===== src/rtl/sdram_burst_pkg.sv =====
// Shared constants and state encoding for the SDRAM ring-buffer burst engine.
package sdram_burst_pkg;

  localparam int DEF_DW        = 16;
  localparam int DEF_AW        = 22;
  localparam int DEF_BURST_LEN = 64;
  localparam int CNT_W         = 16;

  typedef enum logic [2:0] {
    S_IDLE  = 3'd0,
    S_WR    = 3'd1,
    S_RD    = 3'd2,
    S_DRAIN = 3'd3,
    S_DONE  = 3'd4
  } burst_state_e;

  // Beat counters must hold the value BURST_LEN itself, hence the extra bit.
  function automatic int beat_cnt_w(input int burst_len);
    return $clog2(burst_len) + 1;
  endfunction

endpackage


===== src/rtl/sdram_burst_stats.sv =====
// Completed-burst and rejected-command counters (built only with SDRAM_BURST_STATS_EN).
module sdram_burst_stats
  import sdram_burst_pkg::*;
(
  input  logic             sdram_clk,
  input  logic             reset,
  input  logic             wr_done_i,
  input  logic             rd_done_i,
  input  logic             rej_i,
  output logic [CNT_W-1:0] wr_bursts_o,
  output logic [CNT_W-1:0] rd_bursts_o,
  output logic [CNT_W-1:0] rej_cnt_o
);

  logic [CNT_W-1:0] wr_q, rd_q, rej_q;
  logic [CNT_W-1:0] wr_d, rd_d, rej_d;

  // Counters wrap naturally at 2**CNT_W.
  always_comb begin
    wr_d  = wr_q;
    rd_d  = rd_q;
    rej_d = rej_q;
    if (wr_done_i) wr_d = wr_q + CNT_W'(1);
    else           wr_d = wr_q;
    if (rd_done_i) rd_d = rd_q + CNT_W'(1);
    else           rd_d = rd_q;
    if (rej_i)     rej_d = rej_q + CNT_W'(1);
    else           rej_d = rej_q;
  end

  // Counter registers.
  always_ff @(posedge sdram_clk or negedge reset) begin
    if (!reset) begin
      wr_q  <= '0;
      rd_q  <= '0;
      rej_q <= '0;
    end else begin
      wr_q  <= wr_d;
      rd_q  <= rd_d;
      rej_q <= rej_d;
    end
  end

  assign wr_bursts_o = wr_q;
  assign rd_bursts_o = rd_q;
  assign rej_cnt_o   = rej_q;

endmodule


===== src/rtl/sdram_burst_engine.sv =====
// Moves whole bursts between the input/output FIFOs and an SDRAM ring buffer.
// Optional statistics counters are enabled by defining SDRAM_BURST_STATS_EN.
module sdram_burst_engine
  import sdram_burst_pkg::*;
#(
  parameter int DW        = DEF_DW,
  parameter int AW        = DEF_AW,
  parameter int BURST_LEN = DEF_BURST_LEN
) (
  input  logic          sdram_clk,
  input  logic          reset,
  input  logic          wr_strobe,
  input  logic          rd_strobe,
  output logic          sd_ready,
  input  logic [DW-1:0] in_q,
  input  logic          in_empty,
  output logic          in_rdreq,
  output logic [DW-1:0] out_data,
  output logic          out_wrreq,
  output logic          mem_req,
  output logic          mem_we,
  output logic [AW-1:0] mem_addr,
  output logic [DW-1:0] mem_wdata,
  input  logic          mem_ack,
  input  logic          mem_rvalid,
  input  logic [DW-1:0] mem_rdata,
  output logic [AW:0]   level,
  output logic          ovf
`ifdef SDRAM_BURST_STATS_EN
  ,
  output logic [CNT_W-1:0] wr_bursts,
  output logic [CNT_W-1:0] rd_bursts,
  output logic [CNT_W-1:0] rej_cnt
`endif
);

  localparam logic [2:0] ST_IDLE  = S_IDLE;
  localparam logic [2:0] ST_WR    = S_WR;
  localparam logic [2:0] ST_RD    = S_RD;
  localparam logic [2:0] ST_DRAIN = S_DRAIN;
  localparam logic [2:0] ST_DONE  = S_DONE;

  localparam int CW = beat_cnt_w(BURST_LEN);
  localparam logic [CW-1:0] BL_CNT   = CW'(BURST_LEN);
  localparam logic [CW-1:0] LAST_CNT = CW'(BURST_LEN - 1);
  localparam logic [AW:0]   BL_LVL   = (AW+1)'(BURST_LEN);
  // Highest fill level that still leaves room for one more burst.
  localparam logic [AW:0]   WR_LIMIT = (AW+1)'((1 << AW) - BURST_LEN);

  logic [2:0]    state_q, state_d;
  logic [AW-1:0] wptr_q, wptr_d;
  logic [AW-1:0] rptr_q, rptr_d;
  logic [CW-1:0] ack_cnt_q, ack_cnt_d;
  logic [CW-1:0] rv_cnt_q, rv_cnt_d;
  logic [AW:0]   level_q, level_d;
  logic          ovf_q, ovf_d;
  logic [DW-1:0] out_data_q;
  logic          out_wrreq_q;

  logic          mem_req_s;
  logic          mem_we_s;
  logic [AW-1:0] mem_addr_s;
  logic          rv_take_s;
  logic          wr_done_s;
  logic          rd_done_s;
  logic          rej_s;

  // Read beats are accepted only while a read burst is outstanding.
  assign rv_take_s = mem_rvalid && ((state_q == ST_RD) || (state_q == ST_DRAIN))
                     && (rv_cnt_q != BL_CNT);

  // Burst sequencing, pointer and fill-level bookkeeping.
  always_comb begin
    state_d    = state_q;
    wptr_d     = wptr_q;
    rptr_d     = rptr_q;
    ack_cnt_d  = ack_cnt_q;
    rv_cnt_d   = rv_take_s ? (rv_cnt_q + CW'(1)) : rv_cnt_q;
    level_d    = level_q;
    ovf_d      = ovf_q;
    mem_req_s  = 1'b0;
    mem_we_s   = 1'b0;
    mem_addr_s = '0;
    wr_done_s  = 1'b0;
    rd_done_s  = 1'b0;
    rej_s      = 1'b0;
    case (state_q)
      ST_IDLE: begin
        if (wr_strobe) begin
          if (level_q <= WR_LIMIT) begin
            state_d   = ST_WR;
            ack_cnt_d = '0;
          end else begin
            ovf_d   = 1'b1;
            rej_s   = 1'b1;
            state_d = ST_DONE;
          end
        end else if (rd_strobe) begin
          if (level_q >= BL_LVL) begin
            state_d   = ST_RD;
            ack_cnt_d = '0;
            rv_cnt_d  = '0;
          end else begin
            rej_s   = 1'b1;
            state_d = ST_DONE;
          end
        end else begin
          state_d = ST_IDLE;
        end
      end
      ST_WR: begin
        // An empty input FIFO simply stalls the request.
        mem_req_s  = !in_empty;
        mem_we_s   = 1'b1;
        mem_addr_s = wptr_q;
        if (mem_req_s && mem_ack) begin
          wptr_d    = wptr_q + AW'(1);
          ack_cnt_d = ack_cnt_q + CW'(1);
          if (ack_cnt_q == LAST_CNT) begin
            level_d   = level_q + BL_LVL;
            wr_done_s = 1'b1;
            state_d   = ST_DONE;
          end else begin
            state_d = ST_WR;
          end
        end else begin
          state_d = ST_WR;
        end
      end
      ST_RD: begin
        mem_req_s  = 1'b1;
        mem_addr_s = rptr_q;
        if (mem_ack) begin
          rptr_d    = rptr_q + AW'(1);
          ack_cnt_d = ack_cnt_q + CW'(1);
          if (ack_cnt_q == LAST_CNT) state_d = ST_DRAIN;
          else                       state_d = ST_RD;
        end else begin
          state_d = ST_RD;
        end
      end
      ST_DRAIN: begin
        if (rv_cnt_d == BL_CNT) begin
          level_d   = level_q - BL_LVL;
          rd_done_s = 1'b1;
          state_d   = ST_DONE;
        end else begin
          state_d = ST_DRAIN;
        end
      end
      ST_DONE: state_d = ST_IDLE;
      default: state_d = ST_IDLE;
    endcase
  end

  // Engine state registers; reset discards any stored ring contents.
  always_ff @(posedge sdram_clk or negedge reset) begin
    if (!reset) begin
      state_q     <= ST_IDLE;
      wptr_q      <= '0;
      rptr_q      <= '0;
      ack_cnt_q   <= '0;
      rv_cnt_q    <= '0;
      level_q     <= '0;
      ovf_q       <= 1'b0;
      out_data_q  <= '0;
      out_wrreq_q <= 1'b0;
    end else begin
      state_q     <= state_d;
      wptr_q      <= wptr_d;
      rptr_q      <= rptr_d;
      ack_cnt_q   <= ack_cnt_d;
      rv_cnt_q    <= rv_cnt_d;
      level_q     <= level_d;
      ovf_q       <= ovf_d;
      out_data_q  <= rv_take_s ? mem_rdata : out_data_q;
      out_wrreq_q <= rv_take_s;
    end
  end

  assign sd_ready  = (state_q == ST_IDLE);
  assign mem_req   = mem_req_s;
  assign mem_we    = mem_we_s;
  assign mem_addr  = mem_addr_s;
  assign mem_wdata = in_q;
  assign in_rdreq  = mem_req_s & mem_we_s & mem_ack;
  assign out_data  = out_data_q;
  assign out_wrreq = out_wrreq_q;
  assign level     = level_q;
  assign ovf       = ovf_q;

`ifdef SDRAM_BURST_STATS_EN
  sdram_burst_stats u_stats (
    .sdram_clk   (sdram_clk),
    .reset       (reset),
    .wr_done_i   (wr_done_s),
    .rd_done_i   (rd_done_s),
    .rej_i       (rej_s),
    .wr_bursts_o (wr_bursts),
    .rd_bursts_o (rd_bursts),
    .rej_cnt_o   (rej_cnt)
  );
`else
  logic stats_unused_s;
  assign stats_unused_s = ^{wr_done_s, rd_done_s, rej_s};
`endif

endmodule


===== config.mk =====
export PLATFORM = ihp-sg13g2
export DESIGN_NAME = sdram_burst_engine
export DESIGN_NICKNAME = d
export VERILOG_FILES = /design/src/rtl/sdram_burst_pkg.sv /design/src/rtl/sdram_burst_stats.sv /design/src/rtl/sdram_burst_engine.sv
export SDC_FILE = /design/constraint.sdc
export NUM_CORES = 1
export LEC_CHECK = 0
export BUFFER_PORTS_ARGS = -buffer_cell sg13g2_buf_2
export CAP_MARGIN = 20
export CELL_PAD_IN_SITES_DETAIL_PLACEMENT = 0
export CELL_PAD_IN_SITES_GLOBAL_PLACEMENT = 1
export CORE_MARGIN = 18
export CORE_UTILIZATION = 45
export CTS_BUF_LIST = sg13g2_buf_2
export DETAILED_ROUTE_END_ITERATION = 6
export GPL_ROUTABILITY_DRIVEN = 0
export MAX_ROUTING_LAYER = Metal4
export PLACE_DENSITY_LB_ADDON = 0.15
export SYNTH_ARGS = -nofsm -noshare
export SYNTH_HDL_FRONTEND = slang
export SYNTH_HIERARCHICAL = 1
export SYNTH_SLANG_ARGS = --single-unit

===== constraint.sdc =====
create_clock -name sdram_clk -period 1.5 [get_ports sdram_clk]
set_input_delay 0 -clock sdram_clk [delete_from_list [all_inputs] [get_ports sdram_clk]]
set_output_delay 0 -clock sdram_clk [all_outputs]
set_load 0.01 [all_outputs]

### Yosys cells after proc, flatten, opt, wreduce, memory -nomap -nowiden

Cells that the tools add are included.
Widths: inputs -> output; s select.

* add/subtract/negate cells: 6
* $lt $le $gt $ge: 2
* eq/ne operators: 13
* mux-type cells: 29
* bitwise logic cells: 3
* reductions and logical operators: 13

Operators by type and width (number)
* $mux 7: 11
* $mux 23: 3
* $pmux 23 s2: 1
* $add 22x1->22 const B: 2
* $pmux 22 s2: 1
* $mux 3: 8
* $add 23x7->23 const B: 1
* $ge 23x7->1 const B: 1
* $le 23x22->1 const B: 1
* $sub 23x7->23 const B: 1
* $pmux 7 s3: 1
* $add 7x1->7 const B: 2
* $pmux 3 s4: 1
* $eq 7x6->1 const B: 1
* $eq 7x7->1 const B: 1
* $ne 7x7->1 const B: 1
* $eq 3x2->1 const B: 2
* $ne 2x2->1 const B: 3
* $ne 3x2->1 const B: 2
* $reduce_and 6->1: 1
* $reduce_and 2->1: 2
* $reduce_and 4->1: 1
* $eq 3x1->1 const B: 1
* $logic_and 1x1->1: 3
* 12 further kinds: 14

* bits in registers: 102
* input bits: 39

### Depth between registers and ports, before layout

Gate-level depths: netlist (run 1).

* word-level depth: 9
* depth in mapped cells: 9

### Worst setup path after synthesis (run 1)

OpenSTA, ideal clock, no wires.

* kind: register to register
* start point: register level_q[6], in the netlist level[6]
* end point: register level_q[21], in the netlist level[21]
* arrival: 1.128 ns
* data required time: 1.376 ns
* slack: 0.248 ns
* stages on the path, launching flop included: 8
* period minus slack after synthesis: 1.252 ns
* cell sequence: dfrbpq_1 -> buf_4 -> or4_1 -> buf_2 -> or4_1 -> or4_1 -> a21oi_1 -> xor2_1

* longest elaborated chain between the ends: 4

RTL lines
* start, declared: RTL line sdram_burst_engine.sv:55 `logic [AW:0] level_q, level_d;`
* start signal, assigned: RTL line sdram_burst_engine.sv:174 `level_q <= level_d;`
* $add 23x7->23: RTL line sdram_burst_engine.sv:120 `level_d = level_q + BL_LVL;`
* $mux 23: RTL line sdram_burst_engine.sv:119 `if (ack_cnt_q == LAST_CNT) begin`
* $mux 23: RTL line sdram_burst_engine.sv:116 `if (mem_req_s && mem_ack) begin`
* $pmux 23 s2 (*): RTL line sdram_burst_engine.sv:87 `case (state_q)`

Mark *: on every way between the ends. The rest lies on a longest branch, timed or not. The select of a mux whose other input is x is not followed.
A chain may end at the register's enable or synchronous reset.

### Final worst setup path (run 1)

* start point: register level_q[8], in the netlist level[8]
* end point: register ack_cnt_q[2]

* longest elaborated chain between the ends: 3

RTL lines
* $le 23x22->1 / $ge 23x7->1 (equally long branches): RTL line sdram_burst_engine.sv:90, sdram_burst_engine.sv:99
* $ne 3x2->1 (no source line)
* $reduce_and 6->1 (no source line) (*)
* end signal, assigned: RTL line sdram_burst_engine.sv:172 `ack_cnt_q <= ack_cnt_d;`
* end, declared: RTL line sdram_burst_engine.sv:53 `logic [CW-1:0] ack_cnt_q, ack_cnt_d;`

Mark *: on every way between the ends. The rest lies on a longest branch, timed or not.

==> impl_metrics.yaml, run 1 <==
drt:
  first_pass_iters: 4
  wl_metal3_um: 7513
  wirelength_um: 17340
  vias: 4072
  route.detailed.drc: 0
  vias_per_cell: 6.142
  routed-wl-metal4_um: 321
  drt-metal2-wl_um: 9500
  dr.first_iter.drc_count: 198
  wl_per_cell_um: 26.15
  ant_nets: 0
timing:
  post-route-period-util: 0.9372
  finalHoldViolations: 0
  drv_fanout: 1
  grt_setup_unrepaired: "false"
  fmax_mhz: 711.3
  fin_worst_skew_ps: 17.82
  timing.setup.tns_ps: 0
  worstMarginPinSlew_ps: 316.9
  final_max_slew_viol_count: 0
  setup_viol: 0
  relSlewSlack: 0.8736
  period_needed_ps: 1406
floorplan:
  io_pins: 122
  taps: 0
  rows: 37
  core_area_um2: 20070
  die_area_um2: 32390
  die_w_um: 180.0
  initial_core_util: 0.4647
  die_h_um: 180.0
cells_and_area:
  antenna-diode-count: 0
  fin_nets: 704
  area_growth_pct: 13.89
  regArea_um2: 4708
  drive_gt1_frac: 0.2066
  multi_input_area_um2: 3870
  fill_cells: 1144
worst_setup_path:
  end_kind: "flip-flop"
  worst-path-max-fanout: 7
  setup.worst_path.class: "reg -> reg"
  cp_data_arrival_time_ps: 1640
  cp-start-kind: "flip-flop"
  reg2reg_setup_slack_ps: 90
  required_ps: 1730
min_path:
  hp-class: "in -> out"
job:
  maxCapViolCount: 0
pwr:
  powerDensity_nw_per_um2: 599.4
  power.total_mw: 6.367
  p_leak_nw: 642.3
  peakVddDrop_mv: 7.806
logic_synthesis:
  ys_warn_count: 3
  yosys_most_used_dff: "dfrbpq_1"
  ys_top_cells_by_count: "dfrbpq_1 (96), buf_1 (42), inv_1 (42), xnor2_1 (37), xor2_1 (31)"
  synthDistinctLibCells: 37
  synthMostInstantiatedCell: "dfrbpq_1"
  yosys.area.top_type: "dfrbpq_1"
  netlist_top_cells_area: "dfrbpq_1 (50%), xnor2_1 (5.8%), xor2_1 (4.8%)"
  yosys.area.top_type_share: 0.5042
  synth_seq_area_share: 0.5042
  synth.ff_latch_count: 96
  synth_area_per_cell_um2: 17.57
  synth_cells: 531
  synth_area_um2: 9328
clocking:
  numClockSinks: 96
  cts_tree: "built"
  clk_pin_slew_ps: 80
  cts_buffers: 17
  root_buffer: "buf_2"
  clk_latency_ps: 350
  htreeDepth: 4
  cts_max_path_buffers: 2
place:
  hpwl_um: 13430
  io_buffers: 83
status:
  status: "finished with violations"
  violations: "max-fanout violations"
grt:
  grt_overflow_total: 0
  grt_pass1_wl_um: 27540
  antenna_found_initial: 0
  grt_max_degree: 17
  grt_pass1_vias: 4328
  grt_usage: 0.1016
==> layer usage <==
| metal | vias up | track usage | share of wire |
|---|---|---|---|
| Metal1 | 2124 | - | - |
| Metal2 | 1901 | 0.1831 | 0.55 |
| Metal3 | 47 | 0.1144 | 0.43 |
| Metal4 | 0 | 0.003635 | 0.019 |
| Metal5 | - | - | 0 |
==> metrics by stage <==
step / area [um^2] / worst slack [ps] / hold WS (ps) / utilization / cells
after floorplan: 9364 / 247.7 / 66.92 / - / 536
after global placement: 10000 / 118.3 / 0.04008 / 0.4983 / 617
after detailed placement: 10000 / 92.16 / 0.04008 / 0.4983 / 617
after CTS: 10520 / 4.947 / 0.04008 / 0.5243 / 656
after global routing: 10620 / 1.830 / 0.08421 / 0.5292 / 663
final: 10620 / 94.18 / 0.008516 / 0.5292 / 663
==> cell usage in the layout (no fill, tap or decap), drive strengths merged, types with 4 or more instances in the layout <==
cell	count
dlygate4sd3	23
nand3	27
and2	11
or2	4
nand2b	8
nor2b	4
xnor2	37
buf	162
and3	7
mux2	17
nor3	12
dfrbpq	96
nor4	15
or4	5
and4	12
nand4	21
or3	6
a22oi	25
xor2	31
nand2	27
o21ai	11
nor2	32
inv	42
tielo	6
a21oi	14
==> critical path: stages (launching register included) <==
cell	delay, ps
dfrbpq_1	250
or4_1	300
or4_1	240
o21ai_1	110
buf_1	160
or3_1	130
a21o_1	100
==> cell families after synthesis <==
family | share of synthesized area
buf+inv | 0.08326
mux | 0.03307
flops | 0.5042
compound gates | 0.06176
other cells | 0.0007781
simple gates | 0.2111
xor+xnor | 0.1058
==> area by class of cell <==
class                   instances  share of cell area
flip-flops and latches         96              0.4432
multi-input cells             334              0.3643
repair buffers                168              0.1522
inverters                      42             0.02169
clock buffers                  17             0.01452
tie cells                       6            0.004099
==> sequential cells by signal, summed over array words and instances, names as in the netlist <==
| name | count |
|---|---|
| ack_cnt_q | 7 |
| rptr_q | 22 |
| state_q | 3 |
| level | 17 |
| ovf | 1 |
| out_data | 16 |
| out_wrreq | 1 |
| wptr_q | 22 |
| rv_cnt_q | 7 |
==> path summary, 6_finish.rpt <==
kind,cells past startpoint,to,start
worst max register to register,6,ack_cnt_q[2]$_DFFE_PN0P_,level[8]$_DFFE_PN0P_
worst min-delay path,0,mem_wdata[12],in_q[12]
min in group asynchronous,2,level[17]$_DFFE_PN0P_,reset
max in group asynchronous,4,out_data[3]$_DFFE_PN0P_,reset
worst max-delay path,6,ack_cnt_q[2]$_DFFE_PN0P_,level[8]$_DFFE_PN0P_
worst min register to register,1,rptr_q[21]$_DFFE_PN0P_,rptr_q[21]$_DFFE_PN0P_
==> timing repair <==
| action | in CTS | in global routing |
|---|---|---|
| resized for setup | 3 | 10 |
| hold buffers | 22 | 1 |
| pin swaps | 0 | 2 |
| endpoints found under the setup margin | 20 | 34 |
| hold endpoints to repair | 31 | 1 |
| setup buffers | 0 | 6 |
==> where the power goes <==
group,internal (mW),switching [mW]
registers,3.94,0.219
logic,0.670,0.796
clock network,0.222,0.524
Note: power is estimated with default switching activity, not from simulation.
==> run 2: changes to the inputs <==
--- a/config.mk
+++ b/config.mk
@@ -16,6 +16,7 @@
 export GPL_ROUTABILITY_DRIVEN = 0
 export MAX_ROUTING_LAYER = Metal4
 export PLACE_DENSITY_LB_ADDON = 0.15
+export REMOVE_ABC_BUFFERS = 1
 export SYNTH_ARGS = -nofsm -noshare
 export SYNTH_HDL_FRONTEND = slang
 export SYNTH_HIERARCHICAL = 1
==> impl_metrics.yaml, run 2 (synthesis results as in run 1) <==
min_path:
  hp-class: "in -> out"
clocking:
  cts_tree: "built"
  root_buffer: "buf_2"
  clk_latency_ps: 340
  clk_pin_slew_ps: 70
  numClockSinks: 96
  cts_max_path_buffers: 2
  htreeDepth: 4
  cts_buffers: 17
drt:
  vias_per_cell: 5.980
  drt-metal2-wl_um: 9627
  wl_metal3_um: 7619
  wl_per_cell_um: 26.10
  wirelength_um: 17380
  vias: 3983
  ant_nets: 0
  routed-wl-metal4_um: 137
  dr.first_iter.drc_count: 219
  first_pass_iters: 4
  route.detailed.drc: 0
pwr:
  p_leak_nw: 641.8
  peakVddDrop_mv: 11.00
  powerDensity_nw_per_um2: 600.7
  power.total_mw: 6.396
worst_setup_path:
  critPathMostFrequentCell: "buf_2"
  cp_data_arrival_time_ps: 1350
  setup.worst_path.class: "reg -> out"
  critical_path.cell_chain: "buf_2 -> nand2b_2 -> nor2_2 -> buf_4 -> buf_2 -> a22oi_1 -> inv_1 -> buf_2"
  required_ps: 1500
  cp-start-kind: "flip-flop"
  end_kind: "output port"
  cpMaxStageDelayCell: "dfrbpq_1"
  worst-path-max-fanout: 8
  slowest_delay_ps: 220
cells_and_area:
  drive_gt1_frac: 0.2087
  area_growth_pct: 14.14
  layout_commonest_cell: "buf_2"
  regArea_um2: 4705
  multi_input_area_um2: 3863
  fin_nets: 707
  final_cell_mix: "buf_2 (109), dfrbpq_1 (95), buf_1 (52)"
  fill_cells: 1135
  antenna-diode-count: 0
timing:
  period_needed_ps: 1353
  finalHoldViolations: 0
  post-route-period-util: 0.9017
  relSlewSlack: 0.8715
  grt_setup_unrepaired: "false"
  final_max_slew_viol_count: 0
  fin_worst_skew_ps: 10.55
  worstMarginPinSlew_ps: 322.1
  fmax_mhz: 739.4
  drv_fanout: 1
  setup_viol: 0
  timing.setup.tns_ps: 0
place:
  io_buffers: 83
  hpwl_um: 13180
floorplan:
  rows: 37
  die_w_um: 180.0
  taps: 0
  core_area_um2: 20070
  initial_core_util: 0.4647
  die_h_um: 180.0
  die_area_um2: 32390
  io_pins: 122
grt:
  grt_usage: 0.1000
  grt_max_degree: 17
  grt_pass1_vias: 4247
  grt_pass1_wl_um: 27020
  antenna_found_initial: 0
  grt_overflow_total: 0
status:
  status: "finished with violations"
  violations: "max-fanout violations"
job:
  maxCapViolCount: 0
==> run 2: through the flow <==
step	cell area (um^2)	hold slack [ps]	worst slack, ps	util	std cells
after floorplan	8816	0	-238.1	-	478
after global placement	10030	0.2814	127.5	0.4996	619
after detailed placement	10030	0.2814	66.73	0.4996	619
after CTS	10530	0.2814	21.87	0.5246	657
after global routing	10650	0.3245	9.076	0.5304	666
final	10650	0.09568	147.5	0.5304	666
==> run 2: critical path, delay by kind of cell, from the launching register on <==
family | cells | cell delay, ps
DFF | 1 | 220
buffers and inverters | 5 | 510
and+or+nand+nor | 2 | 210
AOI/OAI and AO/OA | 1 | 70
==> run 2: area by class of cell <==
| type | count | share of cell area |
|---|---|---|
| Inverter | 42 | 0.02164 |
| Multi-Input combinational cell | 334 | 0.3628 |
| Clock buffer | 17 | 0.01449 |
| Sequential cell | 96 | 0.4419 |
| Timing Repair Buffer | 171 | 0.1551 |
| Tie cell | 6 | 0.004090 |
==> run 2: per-layer routing <==
metal | global-route usage | part of all wire | vias up
Metal4 | 0 | 0.0079 | 0
Metal2 | 0.1805 | 0.55 | 1815
Metal5 | - | 0 | -
Metal1 | - | - | 2127
Metal3 | 0.1153 | 0.44 | 41
==> run 2: final timing paths <==
path                                             start                      to  slack (ps)  depth (start not counted)
worst max-delay path              state_q[1]$_DFF_PN0_             mem_addr[0]         150                          8
worst min-delay path                          in_q[14]           mem_wdata[14]         0.1                          0
worst max register to register    state_q[1]$_DFF_PN0_  rptr_q[16]$_DFFE_PN0P_         150                          6
worst min register to register  wptr_q[21]$_DFFE_PN0P_  wptr_q[21]$_DFFE_PN0P_         280                          1
max in group asynchronous                        reset  rptr_q[20]$_DFFE_PN0P_         680                          4
min in group asynchronous                        reset  wptr_q[14]$_DFFE_PN0P_         270                          2
==> run 2: where the power goes <==
group / internal, mW / switching [mW] / total (mW)
Clock: 0.222 / 0.521 / 0.743
Combinational: 0.693 / 0.818 / 1.51
Sequential: 3.93 / 0.210 / 4.14
Total: 4.85 / 1.55 / 6.40
==> run 2: timing repair <==
action | CTS | global route
endpoints found under the setup margin | 16 | 46
pin swaps | 0 | 4
hold endpoints to repair | 28 | 0
hold buffers | 21 | 0
gates cloned | 0 | 0
setup buffers | 0 | 9
gates resized for setup | 3 | 9
==> run 3: changes to the inputs <==
--- a/config.mk
+++ b/config.mk
@@ -5,12 +5,13 @@
 export SDC_FILE = /design/constraint.sdc
 export NUM_CORES = 1
 export LEC_CHECK = 0
+export ABC_AREA = 1
 export BUFFER_PORTS_ARGS = -buffer_cell sg13g2_buf_2
 export CAP_MARGIN = 20
 export CELL_PAD_IN_SITES_DETAIL_PLACEMENT = 0
 export CELL_PAD_IN_SITES_GLOBAL_PLACEMENT = 1
 export CORE_MARGIN = 18
-export CORE_UTILIZATION = 45
+export CORE_UTILIZATION = 44
 export CTS_BUF_LIST = sg13g2_buf_2
 export DETAILED_ROUTE_END_ITERATION = 6
 export GPL_ROUTABILITY_DRIVEN = 0
==> impl_metrics.yaml, run 3 <==
worst_setup_path:
  cp.buffers_inverters: 11
  crit_family: "buffers and inverters"
  critical_path.cell_chain: "inv_2 -> nand2_1 -> nor2_2 -> nand2_2 -> nand2_2 -> nor2_2 -> nand3_1 -> xnor2_1 -> buf_1 -> buf_1 -> buf_1 -> buf_1 -> buf_1 -> buf_1 -> buf_1 -> buf_1 -> buf_1 -> buf_1 -> nor2b_2"
  cpMaxStageDelayCell: "dfrbpq_2"
  required_ps: 1720
  worst-path-max-fanout: 3
  setup.worst_path.class: "reg -> reg"
  critPathMostFrequentCell: "buf_1"
  cp-start-kind: "flip-flop"
  slowest_delay_ps: 220
  end_kind: "flip-flop"
  cp_data_arrival_time_ps: 1850
cells_and_area:
  fill_cells: 1179
  drive_gt1_frac: 0.2295
  multi_input_area_um2: 4217
  regArea_um2: 4716
  antenna-diode-count: 0
  layout_commonest_cell: "buf_1"
  final_cell_mix: "buf_1 (141), buf_2 (116), nand2_1 (108)"
  layoutNonFillerInstCount: 880
  area_growth_pct: 27.24
  design_area_um2: 12020
  postLayoutCoreUtil: 0.5734
  fin_nets: 921
timing:
  setup_viol: 24
  grt_setup_unrepaired: "true"
  fmax_mhz: 610.6
  post-route-period-util: 1.092
  whs_ps: 0.09568
  fin_worst_skew_ps: 10.94
  finalHoldViolations: 0
  worstMarginPinSlew_ps: 252.3
  relSlewSlack: 0.8994
  timing.setup.tns_ps: -2015
  drv_fanout: 1
  final_max_slew_viol_count: 0
  period_needed_ps: 1638
  final.setup.worst_slack_ps: -137.7
logic_synthesis:
  synthMostInstantiatedCell: "nand2_1"
  synth_seq_area_share: 0.4979
  synth-simple-area-share: 0.2376
  synth_comb_area_leader: "simple AND/OR/NAND/NOR gates"
  synth_mux_area_frac: 0.03073
  yosys_most_used_dff: "dfrbpq_1"
  ys_top_cells_by_count: "nand2_1 (135), dfrbpq_1 (96), inv_1 (73), xnor2_1 (49), nor2_1 (44)"
  synth_area_um2: 9446
  synth_compound_area_frac: 0.07010
  synth_area_per_cell_um2: 15.04
  synth_xor_area_frac: 0.08298
  synthDistinctLibCells: 30
  synth.ff_latch_count: 96
  yosys.area.top_type: "dfrbpq_1"
  synth_cells: 628
  yosys.area.top_type_share: 0.4979
  netlist_top_cells_area: "dfrbpq_1 (50%), nand2_1 (10%), xnor2_1 (7.5%)"
  ys_warn_count: 3
floorplan:
  die_area_um2: 33310
  die_w_um: 182.5
  initial_core_util: 0.4507
  rows: 38
  io_pins: 122
  taps: 0
  die_h_um: 182.5
  core_area_um2: 20960
clocking:
  clk_latency_ps: 340
  htreeDepth: 4
  numClockSinks: 96
  cts_max_path_buffers: 2
  cts_buffers: 17
  root_buffer: "buf_2"
  cts_tree: "built"
  clk_pin_slew_ps: 70
pwr:
  switching_power_mw: 2.682
  p_sw_frac: 0.3050
  p_leak_nw: 618.8
  power.total_mw: 8.793
  intPower_mw: 6.110
  pwr-share-clk: 0.084
  powerDensity_nw_per_um2: 731.6
  peakVddDrop_mv: 8.715
  p_comb_frac: 0.399
  seqPwrFrac: 0.517
place:
  place_area_um2: 10850
  dp_slack_ps: -188.6
  dp.cells: 803
  io_buffers: 83
  hpwl_um: 15230
drt:
  ant_nets: 0
  wirelength_um: 19840
  first_pass_iters: 4
  route.detailed.drc: 0
  vias: 4765
  dr.first_iter.drc_count: 207
  wl_per_cell_um: 22.55
  vias_per_cell: 5.415
job:
  maxCapViolCount: 0
grt:
  grt_pass1_wl_um: 31310
  antenna_found_initial: 0
  grt_overflow_total: 0
  grt_usage: 0.1105
  grt_pass1_vias: 5116
  grt_max_degree: 17
status:
  violations: "max-fanout violations, negative setup slack"
  status: "finished with violations"
min_path:
  hp-class: "in -> out"
[run 3: cell types whose count changed after synthesis, sizes merged, moves of 10 or more]
cell	change
nand2	+112
inv	+33
o21ai	+29
xor2	-26
a22oi	-22
buf	-16
nor2	+16
a21oi	+14
and4	-12
xnor2	+12
and2	-10
[run 3: power by group through the flow]
stage | Sequential (mW) | Combinational (mW) | Clock, mW
detailed placement | 4.60 | 3.05 | 0
floorplan | 4.71 | 1.48 | 0
CTS | 4.54 | 3.40 | 0.765
global route | 4.59 | 3.92 | 0.839
finish | 4.55 | 3.51 | 0.738
global placement | 4.58 | 3.01 | 0
[run 3: path summary, 6_finish.rpt]
path / start / end / slack [ps] / cells past startpoint
worst max-delay path: rv_cnt_q[0]$_DFF_PN0_ / rv_cnt_q[3]$_DFF_PN0_ / -140 / 19
worst min-delay path: in_q[14] / mem_wdata[14] / 0.1 / 0
worst max register to register: rv_cnt_q[0]$_DFF_PN0_ / rv_cnt_q[3]$_DFF_PN0_ / -140 / 19
worst min register to register: rptr_q[21]$_DFFE_PN0P_ / rptr_q[21]$_DFFE_PN0P_ / 290 / 1
max in group asynchronous: reset / wptr_q[8]$_DFFE_PN0P_ / 670 / 4
min in group asynchronous: reset / level[18]$_DFFE_PN0P_ / 290 / 2
[run 3: logic make-up (layout without fill, tap and decap cells)]
logic type	count (synthesis)	in the layout
XOR/XNOR	54	54
other	1	6
AO/OA/AOI/OAI	72	72
flip-flops	96	96
AND/OR/NAND/NOR	272	272
multiplexers	16	16
buffers and inverters	117	364
[run 3: routing by layer]
layer   routed length, um  part of all wire  GRT usage
Metal2              10380              0.52     0.1896
Metal3               9121              0.46     0.1345
Metal4                340             0.017          0
Metal5                  0                 0          -
[run 3: what timing repair did]
action | CTS | global route
setup endpoints to repair | 42 | 65
hold buffers | 22 | 0
hold endpoints to repair | 28 | 0
setup buffers | 27 | 13
pin swaps | 21 | 10
gates resized for setup | 57 | 34
[run 3: worst register-to-register path: stages, from the launching register on]
cell,delay (ps)
dfrbpq_2,220
inv_2,40
nand2_1,40
nor2_2,30
nand2_2,30
nand2_2,60
nor2_2,70
nand3_1,130
xnor2_1,140
buf_1,100
buf_1,70
buf_1,60
buf_1,60
buf_1,60
buf_1,60
buf_1,60
buf_1,60
buf_1,60
buf_1,70
nor2b_2,90
[run 3: final cells by class]
class | instances | share of cell area
sequential | 96 | 0.3924
multi-input combinational | 414 | 0.3508
timing repair buffer | 272 | 0.2049
inverter | 75 | 0.03548
clock buffer | 17 | 0.01283
tie | 6 | 0.003623
